==> src/rtl/dz_scan.sv <==
// 8x8 bicolour dot-matrix row scanner with per-frame image/colour latching and row dead time.
// Optional green blink is enabled by defining DZ_SCAN_BLINK_EN.
module dz_scan #(
  parameter int SCAN_DIV     = 1000,
  parameter int BLINK_FRAMES = 32
) (
  input  logic       clk,
  input  logic       dst,
  input  logic [3:0] num,
  input  logic       fail,
  output logic [7:0] row,
  output logic [7:0] colg,
  output logic [7:0] colr
);

  localparam int DIV_W = $clog2(SCAN_DIV);
  localparam logic [DIV_W-1:0] DIV_LAST = DIV_W'(SCAN_DIV - 1);

  if (SCAN_DIV < 2 || SCAN_DIV > 65535 || BLINK_FRAMES < 1 || BLINK_FRAMES > 255) begin : g_bad_params
    $error("dz_scan: SCAN_DIV or BLINK_FRAMES out of range");
  end

  logic [DIV_W-1:0] div_q, div_d;
  logic [2:0]       ridx_q, ridx_d;
  logic [3:0]       img_q, img_d;
  logic             col_sel_q, col_sel_d;
  logic             started_q, started_d;
  logic [7:0]       row_q, row_d;
  logic [7:0]       colg_q, colg_d;
  logic [7:0]       colr_q, colr_d;
`ifdef DZ_SCAN_BLINK_EN
  logic [7:0]       fcnt_q, fcnt_d;
  logic             blink_on_q, blink_on_d;
`endif

  logic       term;
  logic       frame_end;
  logic       lit;
  logic [7:0] row_sel;
  logic [7:0] rom_byte;

  // Row r of an image sits in bits [8r+7:8r]; bit 7 of each byte is the leftmost column.
  function automatic logic [7:0] rom_row(input logic [3:0] idx, input logic [2:0] r);
    logic [63:0] pat;
    case (idx)
      4'd0:    pat = 64'h003C6666766E663C;
      4'd1:    pat = 64'h007E181818183818;
      4'd2:    pat = 64'h007E60300C06663C;
      4'd3:    pat = 64'h003C66061C06663C;
      4'd4:    pat = 64'h000C0C7E6C3C1C0C;
      4'd5:    pat = 64'h003C6606067C607E;
      4'd6:    pat = 64'h003C6666667C603C;
      4'd7:    pat = 64'h00303030180C067E;
      4'd8:    pat = 64'h003C66663C66663C;
      4'd9:    pat = 64'h00380C063E66663C;
      4'd15:   pat = 64'hFFFFFFFFFFFFFFFF;
      default: pat = 64'h0000000000000000;
    endcase
    return pat[{r, 3'b000} +: 8];
  endfunction

  for (genvar gi = 0; gi < 8; gi++) begin : g_row_sel
    assign row_sel[gi] = (ridx_q == 3'(gi));
  end

  assign rom_byte = rom_row(img_q, ridx_q);

  always_comb begin
    term      = (div_q == DIV_LAST);
    frame_end = term && (ridx_q == 3'd7);
    div_d     = term ? '0 : div_q + 1'b1;
    ridx_d    = term ? ridx_q + 3'd1 : ridx_q;
    img_d     = frame_end ? num : img_q;
    col_sel_d = frame_end ? fail : col_sel_q;
    // Nothing is lit until the first boundary has latched a real selection.
    started_d = started_q | frame_end;

`ifdef DZ_SCAN_BLINK_EN
    fcnt_d     = fcnt_q;
    blink_on_d = blink_on_q;
    if (frame_end) begin
      if (fail && !col_sel_q) begin
        fcnt_d     = 8'd0;
        blink_on_d = 1'b1;
      end else if (fcnt_q == 8'(BLINK_FRAMES - 1)) begin
        fcnt_d     = 8'd0;
        blink_on_d = ~blink_on_q;
      end else begin
        fcnt_d = fcnt_q + 8'd1;
      end
    end
    lit = started_q && (div_q != '0) && (!col_sel_q || blink_on_q);
`else
    lit = started_q && (div_q != '0);
`endif

    row_d  = lit ? ~row_sel : 8'hFF;
    colg_d = (lit && col_sel_q)  ? rom_byte : 8'h00;
    colr_d = (lit && !col_sel_q) ? rom_byte : 8'h00;
  end

  always_ff @(posedge clk or negedge dst) begin
    if (!dst) begin
      div_q      <= '0;
      ridx_q     <= 3'd0;
      img_q      <= 4'd14;
      col_sel_q  <= 1'b0;
      started_q  <= 1'b0;
      row_q      <= 8'hFF;
      colg_q     <= 8'h00;
      colr_q     <= 8'h00;
`ifdef DZ_SCAN_BLINK_EN
      fcnt_q     <= 8'd0;
      blink_on_q <= 1'b1;
`endif
    end else begin
      div_q      <= div_d;
      ridx_q     <= ridx_d;
      img_q      <= img_d;
      col_sel_q  <= col_sel_d;
      started_q  <= started_d;
      row_q      <= row_d;
      colg_q     <= colg_d;
      colr_q     <= colr_d;
`ifdef DZ_SCAN_BLINK_EN
      fcnt_q     <= fcnt_d;
      blink_on_q <= blink_on_d;
`endif
    end
  end

  assign row  = row_q;
  assign colg = colg_q;
  assign colr = colr_q;

endmodule

==> config.mk <==
export PLATFORM = ihp-sg13g2
export DESIGN_NAME = dz_scan
export DESIGN_NICKNAME = d
export VERILOG_FILES = /design/src/rtl/dz_scan.sv
export SDC_FILE = /design/constraint.sdc
export NUM_CORES = 1
export LEC_CHECK = 0
export BUFFER_PORTS_ARGS = -buffer_cell sg13g2_buf_2
export CAP_MARGIN = 20
export CORE_UTILIZATION = 59
export CTS_CLUSTER_DIAMETER = 120
export DETAILED_ROUTE_END_ITERATION = 16
export GPL_TIMING_DRIVEN = 0
export PLACE_DENSITY = 0.82
export REMOVE_ABC_BUFFERS = 1
export SLEW_MARGIN = 20
export SYNTH_ARGS = -nofsm -noshare
export SYNTH_HDL_FRONTEND = slang
export SYNTH_SLANG_ARGS = --single-unit
==> constraint.sdc <==
create_clock -name clk -period 1.4 [get_ports clk]
set_clock_uncertainty 0.05 [all_clocks]
set_input_delay 0.21 -clock clk [delete_from_list [all_inputs] [get_ports clk]]
set_output_delay 0.21 -clock clk [all_outputs]
set_load 0.005 [all_outputs]
; ---- After elaboration in Yosys (flattened, before gate mapping)
; Memories as Yosys holds them, arrays and structs flattened.
; Index checks and enable logic that the tools add are counted.
[word_totals]
mem_count = 1
regBits = 43
wordCells = 33
output_inout_bits = 24
rom_bits = 1024
[classes]
shifts = 1
n_eq_ne = 8
n_bitwise = 2
addsub = 2
reduce_logical = 7
n_mux = 4
[memory_table]
columns = memory, words, word_bits, read_ports, rd_clocked_by_memory_dff, wr, line_no
row1 = (name not given), 16, 64, 1, 0, 0, 45  ; case (idx)
[op_table]
columns = cell, n
row1 = 64-bit by 7-bit variable part select with 8-bit output, 1
row2 = 8-bit two-way mux, 3
row3 = "3-bit == test, second input constant", 4
row4 = "10-bit by 1-bit adder with 10-bit output, second input constant", 1
row5 = "10-bit == test, second input constant", 1
row6 = 10-bit two-way mux, 1
row7 = 10-bit nonzero test, 1
row8 = 8-bit NOT, 1
row9 = "3-bit by 2-bit == test with 1-bit output, second input constant", 2
row10 = 1-bit logical AND, 4
row11 = "3-bit by 1-bit adder with 3-bit output, second input constant", 1
row12 = "3-bit by 1-bit == test with 1-bit output, second input constant", 1
row13 = 3-bit logical NOT, 1
row14 = 1-bit logical NOT, 1
row15 = 1-bit bitwise OR, 1

; ---- Depth between registers and ports, before layout
; Gate-level depths: netlist of the first run.
[logic_depth]
depth_word = 4
depth_mapped = 7
mapped_depth_nobuf = 5

; ---- Worst setup path before layout of the first run
; Ideal clock, no wire load.
[synth_path]
kind = flip-flop to flip-flop
from = reg div_q[0]
to = reg col_sel_q
arrival_ns = 0.969
setup_slack_ns = 0.263
path_stages_with_launch = 7
path_cell_list = dfrbpq_1 -> and3_2 -> and4_1 -> buf_8 -> nand4_1 -> buf_4 -> mux2_1
[synth_via]
elab_chain_cells = 2
[synth_rtl]
columns = element, line_no
row1 = "start, declared", 23  ; logic [DIV_W-1:0] div_q, div_d;
row2 = "start signal, assigned", 117  ; div_q <= div_d;
row3 = 10-bit == test, 69  ; term = (div_q == DIV_LAST);
row4 = 1-bit logical AND, 70  ; frame_end = term && (ridx_q == 3'd7);
row5 = "end signal, assigned", 120  ; col_sel_q <= col_sel_d;
row6 = "end, declared", 26  ; logic col_sel_q, col_sel_d;
; Every way passes these cells.
; A chain may end at the register's enable or synchronous reset.

; ---- Final worst setup path of the first run
[layout_path]
from = reg div_q[0]
to = reg img_q[0]
[layout_via]
elab_chain_cells = 2
[layout_rtl]
columns = element, line_no
row1 = 10-bit == test, 69
row2 = 1-bit logical AND, 70
row3 = "end signal, assigned", 119  ; img_q <= img_d;
row4 = "end, declared", 25  ; logic [3:0] img_q, img_d;
; Every way passes these cells.

==> flow_metrics.py, run 1 <==
metrics = {
    "place": {
        "numPortBuffers": 30,
        "placedCellCount": 355,
        "place_ws_ps": -170,
        "hpwl_um": 6890,
        "gp_congestion": 0.503,
    },
    "floorplanning": {
        "die_w_um": 123,
        "nWellTaps": 0,
        "ios": 31,
        "fp.dieArea_um2": 15200,
        "rows": 22,
        "die_y_um": 123,
        "start_util_pct": 62.8,
        "core_um2": 7300,
    },
    "drt": {
        "via_count": 2630,
        "dr.first_iter.drc_count": 222,
        "antenna_left": 0,
        "wire_per_inst_um": 25.1,
        "drt_wl_total_um": 9750,
        "drc": 0,
        "via_per_inst": 6.78,
        "dr.pass1.iters": 4,
    },
    "critical_path": {
        "critPathLaunchType": "flop",
        "path_buf_inv": 2,
        "cpLargestDelayFamily": "simple AND/OR/NAND/NOR gates",
        "cp.arrival_ps": 1420,
        "critPathRequiredTime_ps": 1460,
        "cp_common_cell": "buf_4",
        "worstSetupPathType": "reg2reg",
        "cp_cell_sequence": "and3_2 > and4_1 > buf_4 > nand4_1 > buf_4 > mux2_1",
        "worst_setup_path_end_kind": "flop",
        "crit_fanout": 8,
        "crit_path_top_delay_cell": "dfrbpq_1",
        "cp_slowest_stage_delay_ps": 240,
    },
    "clock_network": {
        "clock_sinks": 41,
        "clockRootBuffer": "buf_4",
        "clk_latency_ps": 230,
        "cts_buffers": 9,
        "clockBufferDepth": 2,
        "ctsHoldBuffers": 0,
        "cts-htree-levels": 3,
        "clkTransAtPathRegs_ps": 40,
        "cts_tree": "done",
    },
    "timing": {
        "post-route-min-period_ps": 1360,
        "tns_ps": 0,
        "drv_fanout": 0,
        "holdWs_ps": 76.4,
        "setup_viol": 0,
        "maxSlewHeadroom_pct": 88.5,
        "fin_ws_ps": 39.5,
        "hold_viol_final": 0,
        "min_period_over_period_pct": 97.2,
        "final_max_slew_viol_count": 0,
        "tightest_slew_ps": 289,
        "max_freq_mhz": 735,
    },
    "global_routing": {
        "grt-ovfl-total": 0,
        "antenna_found_initial": 0,
        "track_usage_pct": 8.52,
        "grt_pass1_wl_um": 15000,
        "grt_start_max_net_pins": 9,
        "grt_pass1_vias": 2434,
    },
    "power": {
        "power_density_nw_per_um2": 403,
        "irDropWorstVdd_v": 0.00743,
        "p_leak_nw": 152,
    },
    "cells_and_area": {
        "nets": 390,
        "layout_commonest_cell": "buf_2",
        "drive_above_1_share_pct": 17.5,
        "syn_to_final_growth_pct": 16.0,
        "finalNonFillerCells": 388,
        "diodes": 0,
        "final_cell_mix": "buf_2 (41), dfrbpq_1 (40), buf_1 (38)",
    },
    "logic_synthesis": {
        "synth_top_area_share_pct": 43.8,
        "yosys.area.top_type": "dfrbpq_1",
        "synthTopCellsByArea": "dfrbpq_1 (44%), nor2_1 (4.7%), o21ai_1 (4.7%)",
        "netlist_area_um2": 4580,
        "synth_seq_cells": 41,
        "seq_area_frac_synth_pct": 43.8,
        "syn_area_per_cell_um2": 14.9,
        "yosys_warnings": 1,
        "synth_cell_types": 32,
        "synthCells": 307,
    },
    "min_path": {
        "hold_path_class": "in2reg",
    },
    "run": {
        "maxCapViolations": 0,
    },
    "status": {
        "status": "complete, no violations",
    },
}
[final timing paths]
kind / start / end / slack (ps) / depth (start not counted)
hold / removal: num[2] / img_q[2] / 80 / 2
min in group asynchronous: dst / div_q[2] / 270 / 2
setup / recovery: div_q[0] / img_q[0] / 40 / 6
hold reg to reg: div_q[1] / div_q[1] / 250 / 1
setup reg to reg: div_q[0] / img_q[0] / 40 / 6
max in group asynchronous: dst / row[7] / 490 / 4
[cell usage after synthesis]
cell	number
a21oi_1	16
nand2_2	1
buf_2	7
nand2b_2	1
nor2b_1	8
buf_8	4
or2_1	6
nand3b_1	4
and3_1	4
a22oi_1	9
nor2_1	30
or3_1	1
and4_1	2
and3_2	1
dfrbpq_1	41
nor3_1	9
nand2b_1	17
xor2_1	5
buf_1	8
nand3_1	11
nor2b_2	1
and2_1	12
xnor2_1	8
nor4_1	9
mux2_1	2
nand4_1	5
a21o_1	6
nand2_1	25
a221oi_1	10
o21ai_1	24
inv_1	17
buf_4	3
[cells by family (layout without fill, tap and decap cells)]
| logic type | Yosys count | count (layout) | share of synthesized area [%] |
|---|---|---|---|
| AO/OA/AOI/OAI | 65 | 65 | 14.9 |
| buffers and inverters | 39 | 120 | 7.68 |
| flip-flops | 41 | 41 | 43.8 |
| XOR/XNOR | 13 | 13 | 4.12 |
| multiplexers | 2 | 2 | 0.792 |
| AND/OR/NAND/NOR | 147 | 147 | 28.7 |
[layer usage]
layer / up-vias / wire length (µm) / GRT usage (%)
Metal3: 190 / 4130 / 12.9
Metal5: - / 60 / 0
Metal2: 1188 / 4560 / 22.0
Metal1: 1241 / - / -
Metal4: 11 / 997 / 0.397
[layout make-up]
cell class / instances / area [µm²]
flip-flops and latches: 41 / 2010
clock buffers: 9 / 131
multi-input cells: 227 / 2250
repair buffers: 87 / 800
inverters: 17 / 92.5
clock inverters: 7 / 38.1
fillers: 351 / 1990
[where the power goes]
part	internal [W]	total, W	switching (W)
clock network	0.000251	0.000515	0.000264
logic	0.0000295	0.0000717	0.0000421
registers	0.00156	0.00156	0.00000125
total	0.00184	0.00214	0.000307
[state kept, by name, indices dropped and copies added (netlist names)]
register   flops
col_sel_q      1
colg           7
colr           7
div_q         10
img_q          4
ridx_q         3
row            8
started_q      1
[repair_timing]
item                                    in CTS  in global routing
setup buffers                                7                 11
resized for setup                            9                 25
endpoints found under the setup margin      13                 16
pin swaps                                    2                  4
[per-stage QoR]
| stage | util [%] | power, W | instance area, µm² |
|---|---|---|---|
| 2_1_floorplan | - | 0.00161 | 4330 |
| 3_3_place_gp | 62.9 | 0.00163 | 4600 |
| 3_5_place_dp | 66.9 | 0.00164 | 4890 |
| 4_1_cts | 70.2 | 0.00215 | 5130 |
| 5_1_grt | 72.8 | 0.00220 | 5320 |
| 6_report | 72.8 | 0.00214 | 5320 |
[worst reg2reg max path, stage delays in order, from the launching register on]
cell      delay [ps]
dfrbpq_1         240
and3_2           180
and4_1           200
buf_4            150
nand4_1          160
buf_4            140
mux2_1           140
Power figures use the tool's default switching activity.
==> inputs of run 2 (changes only) <==
CORE_MARGIN = 25   (was unset)
==> run 2 against run 1 <==
Compared with the run above:
- worst setup slack improved by 13 ps
- power grew 0.51%
- fmax is 0.97% higher
- critical endpoint is now colg[3]
- highest routed layer unchanged
==> flow_metrics.py, run 2 (same netlist as run 1, synthesis figures left out) <==
metrics = {
    "floorplanning": {
        "fp.dieArea_um2": 19100,
        "nWellTaps": 0,
        "die_y_um": 138,
        "die_w_um": 138,
        "ios": 31,
        "rows": 22,
        "start_util_pct": 63.1,
        "core_um2": 7260,
    },
    "cells_and_area": {
        "drive_above_1_share_pct": 19.6,
        "layout_commonest_cell": "buf_2",
        "nets": 380,
        "multi_input_area_um2": 2310,
        "diodes": 0,
        "finalNonFillerCells": 378,
        "fill_cells": 350,
        "largest_reg_flops": 10,
        "seq_area_um2": 2010,
        "final_cell_mix": "buf_2 (42), dfrbpq_1 (40), buf_1 (30)",
        "final_core_util_pct": 72.3,
        "syn_to_final_growth_pct": 14.6,
        "top_register": "div_q",
    },
    "critical_path": {
        "worstRegToRegCells": 8,
        "critPathRequiredTime_ps": 1460,
        "worst_setup_path_end_kind": "flop",
        "worstSetupPathType": "reg2reg",
        "cp.arrival_ps": 1410,
        "crit_fanout": 8,
        "r2r_slack_ps": 50,
        "critPathLaunchType": "flop",
    },
    "drt": {
        "drc": 0,
        "via_per_inst": 6.65,
        "drt_wl_total_um": 10100,
        "wire_per_inst_um": 26.6,
        "via_count": 2514,
        "dr.pass1.iters": 5,
        "antenna_left": 0,
        "dr.first_iter.drc_count": 156,
    },
    "timing": {
        "setup_viol": 0,
        "max_freq_mhz": 742,
        "hold_viol_final": 0,
        "drv_fanout": 0,
        "min_period_over_period_pct": 96.2,
        "post-route-min-period_ps": 1350,
        "final_max_slew_viol_count": 0,
        "maxSlewHeadroom_pct": 89.5,
        "tightest_slew_ps": 263,
    },
    "run": {
        "maxCapViolations": 0,
    },
    "clock_network": {
        "clk_latency_ps": 240,
        "clockRootBuffer": "buf_4",
        "clock_sinks": 41,
        "cts_buffers": 9,
        "clockBufferDepth": 2,
        "ctsHoldBuffers": 0,
        "clkTransAtPathRegs_ps": 40,
        "cts_tree": "done",
        "cts-htree-levels": 3,
    },
    "global_routing": {
        "grt_start_max_net_pins": 9,
        "grt_pass1_wl_um": 15300,
        "grt_pass1_vias": 2352,
        "track_usage_pct": 7.02,
        "grt-ovfl-total": 0,
        "antenna_found_initial": 0,
    },
    "place": {
        "gp_congestion": 0.524,
        "placedCellCount": 352,
        "hpwl_um": 7370,
        "numPortBuffers": 30,
    },
    "power": {
        "power_density_nw_per_um2": 410,
        "irDropWorstVdd_v": 0.00356,
        "p_total_w": 0.00216,
        "p_leak_nw": 154,
    },
    "min_path": {
        "hold_path_class": "in2reg",
        "hold_depth": 2,
    },
    "status": {
        "status": "complete, no violations",
    },
}
run 2: worst paths after layout:
path	startpoint	endpoint
worst max-delay path	img_q[3]	colg[3]
worst min-delay path	num[1]	img_q[1]
worst max register to register	img_q[3]	colg[3]
worst min register to register	div_q[1]	div_q[1]
max in group asynchronous	dst	colg[6]
min in group asynchronous	dst	ridx_q[1]
run 2: power breakdown:
| part | switching [W] | total, W | internal [W] |
|---|---|---|---|
| Clock | 0.000274 | 0.000525 | 0.000251 |
| Combinational | 0.0000433 | 0.0000717 | 0.0000284 |
| Sequential | 0.00000257 | 0.00156 | 0.00156 |
| Total | 0.000320 | 0.00216 | 0.00184 |
run 2: layout make-up:
class	instances	share of cell area, %
multi-input cells	227	44.0
repair buffers	77	12.8
clock inverters	7	0.725
flip-flops and latches	41	38.3
inverters	17	1.76
clock buffers	9	2.49
run 2: through the flow:
stage | hold WS [ps] | setup TNS, ps | area [µm²] | setup slack (ps)
global placement | 234 | -3690 | 4600 | -270
global route | 40.0 | -59.4 | 5250 | -28.3
finish | 62.4 | 0 | 5250 | 52.6
floorplan | 217 | 0 | 4330 | 43.7
detailed placement | 238 | -944 | 4870 | -123
CTS | 49.8 | 0 | 5110 | 2.81
run 2: timing repair:
item | in CTS | in global routing
endpoints found under the hold margin | 0 | 0
pin swaps | 3 | 2
setup buffers | 4 | 8
setup endpoints to repair | 17 | 12
gates resized for setup | 12 | 23
run 2: worst max-delay path: stages, from the launching register on:
cell      delay, ps
dfrbpq_1        240
buf_2           160
inv_1            80
buf_2           140
a22oi_1         100
nand3b_1        110
a221oi_1        160
buf_2           130
nor3_1           50
run 2: routing by layer:
| layer | routed length [µm] | global-route usage (%) | up-vias | share of wire, % |
|---|---|---|---|---|
| Metal1 | - | - | 1229 | - |
| Metal2 | 4540 | 17.8 | 1092 | 45 |
| Metal3 | 4300 | 10.7 | 181 | 43 |
| Metal4 | 1150 | 0.304 | 12 | 11 |
| Metal5 | 75 | 0.111 | - | 0.74 |
==> inputs of run 3 (changes only) <==
clock period = 1.3 ns   (was 1.4 ns; I/O delays follow)
==> run 3 against run 2 <==
Compared with the run above:
- the run now ends with setup timing unresolved
- critical endpoint unchanged
- non-clock buffer count rose by 8
- sequential share of layout area fell by 1.4 points
- via count rose by 4.5%
- register-to-register slack got worse by 97 ps
- critical path depth did not move
- largest cell class unchanged
- combinational power rose by 14%
==> flow_metrics.py, run 3 (same netlist as run 1, synthesis figures left out) <==
metrics = {
    "cells_and_area": {
        "diodes": 0,
        "syn_to_final_growth_pct": 19.4,
        "fill_cells": 323,
        "top_register": "div_q",
        "finalNonFillerCells": 386,
        "final_cell_mix": "buf_2 (46), dfrbpq_1 (37), buf_1 (29)",
        "layout_commonest_cell": "buf_2",
        "largest_reg_flops": 10,
        "nets": 388,
        "drive_above_1_share_pct": 25.6,
    },
    "critical_path": {
        "path_buf_inv": 3,
        "crit_path_top_delay_cell": "dfrbpq_2",
        "cpLargestDelayFamily": "simple AND/OR/NAND/NOR gates",
        "cp_slowest_stage_delay_ps": 220,
        "worstSetupPathType": "reg2reg",
        "cp_common_cell": "buf_8",
        "worst_setup_path_end_kind": "flop",
        "cp_cell_sequence": "buf_8 > buf_8 > nand2b_2 > buf_1 > a22oi_1 > a21oi_2 > nor4_2 > nor3_1",
        "cp.arrival_ps": 1410,
        "critPathRequiredTime_ps": 1360,
        "crit_fanout": 8,
        "critPathLaunchType": "flop",
    },
    "place": {
        "numPortBuffers": 30,
        "hpwl_um": 7370,
        "placedCellCount": 352,
        "gp_congestion": 0.524,
    },
    "power": {
        "p_leak_nw": 147,
        "p_total_w": 0.00233,
        "irDropWorstVdd_v": 0.00683,
        "power_density_nw_per_um2": 425,
        "pwr-share-comb_pct": 3.5,
        "p_seq_share_pct": 72.2,
        "power.switching_w": 0.000348,
        "clkPwrFrac_pct": 24.3,
        "p_int_w": 0.00198,
        "switching_share_pct": 15.0,
    },
    "drt": {
        "via_count": 2627,
        "dr.pass1.iters": 4,
        "dr.first_iter.drc_count": 210,
        "antenna_left": 0,
        "via_per_inst": 6.81,
        "drc": 0,
        "wire_per_inst_um": 28.1,
        "drt_wl_total_um": 10800,
    },
    "clock_network": {
        "cts_tree": "done",
        "cts_buffers": 9,
        "ctsHoldBuffers": 0,
        "clockRootBuffer": "buf_4",
        "cts-htree-levels": 3,
        "clockBufferDepth": 2,
        "clk_latency_ps": 240,
        "clock_sinks": 41,
        "clkTransAtPathRegs_ps": 40,
    },
    "timing": {
        "tns_ps": -66.9,
        "rsz0062_at_grt": "true",
        "max_freq_mhz": 744,
        "tightest_slew_ps": 284,
        "maxSlewHeadroom_pct": 88.7,
        "final_max_slew_viol_count": 0,
        "min_period_over_period_pct": 103,
        "hold_viol_final": 0,
        "setup_viol": 2,
        "post-route-min-period_ps": 1340,
        "drv_fanout": 0,
        "fin_ws_ps": -44.0,
    },
    "floorplanning": {
        "fp.dieArea_um2": 19100,
        "ios": 31,
        "nWellTaps": 0,
        "rows": 22,
        "core_um2": 7260,
        "die_y_um": 138,
        "die_w_um": 138,
        "start_util_pct": 63.1,
    },
    "global_routing": {
        "grt-ovfl-total": 0,
        "antenna_found_initial": 0,
        "grt_pass1_vias": 2393,
        "track_usage_pct": 7.16,
        "grt_pass1_wl_um": 15600,
        "grt_start_max_net_pins": 9,
    },
    "min_path": {
        "hold_path_class": "in2reg",
    },
    "status": {
        "status": "finished, violations left",
        "violations": "setup timing",
    },
    "run": {
        "maxCapViolations": 0,
    },
}
run 3: worst register-to-register path, stage by stage (launching register included):
cell and delay (ps):
dfrbpq_2 220, buf_8 90, buf_8 80, nand2b_2 180, buf_1 110, a22oi_1 110
a21oi_2 100, nor4_2 210, nor3_1 90
run 3: final cells by class:
type | instances | area [µm²] | area share [%]
clock buffers | 9 | 131 | 2.39
clock inverters | 7 | 38.1 | 0.696
inverters | 17 | 96.2 | 1.76
multi-input cells | 227 | 2370 | 43.4
flip-flops and latches | 41 | 2020 | 36.8
repair buffers | 85 | 818 | 15.0
run 3: what timing repair did:
item | in CTS | in global routing
endpoints found under the setup margin | 17 | 18
gates resized for setup | 25 | 44
pin swaps | 5 | 14
setup buffers | 13 | 8
run 3: metrics by stage:
stage / hold WS [ps] / setup WS [ps] / util (%) / instance area, µm²
2_1_floorplan: 217 / -56.3 / - / 4330
3_3_place_gp: 234 / -370 / 63.3 / 4600
3_5_place_dp: 238 / -223 / 67.0 / 4870
4_1_cts: 34.8 / -10.1 / 71.8 / 5220
5_1_grt: 24.1 / -87.6 / 75.3 / 5470
6_report: 47.5 / -44.0 / 75.3 / 5470
run 3: worst paths after layout:
check,depth (start not counted),endpoint,slack (ps),start
worst max-delay path,8,colg[3],-40,img_q[2]
worst min-delay path,2,img_q[1],50,num[1]
worst max register to register,8,colg[3],-40,img_q[2]
worst min register to register,1,div_q[1],250,div_q[1]
max in group asynchronous,4,col_sel_q,340,dst
min in group asynchronous,2,ridx_q[1],280,dst
run 3: metal layers:
metal / GRT usage, % / up-vias / wire length, µm / share of wire, %
Metal3: 10.9 / 188 / 4420 / 41
Metal2: 17.9 / 1182 / 5020 / 46
Metal5: 0.111 / - / 105 / 0.97
Metal1: - / 1244 / - / -
Metal4: 0.609 / 13 / 1300 / 12
run 3: power groups by stage:
| stage | logic [W] | clock network [W] | registers, W |
|---|---|---|---|
| after floorplan | 0.0000304 | 0 | 0.00170 |
| after global placement | 0.0000573 | 0 | 0.00170 |
| after detailed placement | 0.0000734 | 0 | 0.00170 |
| after CTS | 0.0000766 | 0.000582 | 0.00168 |
| after global routing | 0.0000881 | 0.000640 | 0.00168 |
| final | 0.0000819 | 0.000566 | 0.00168 |
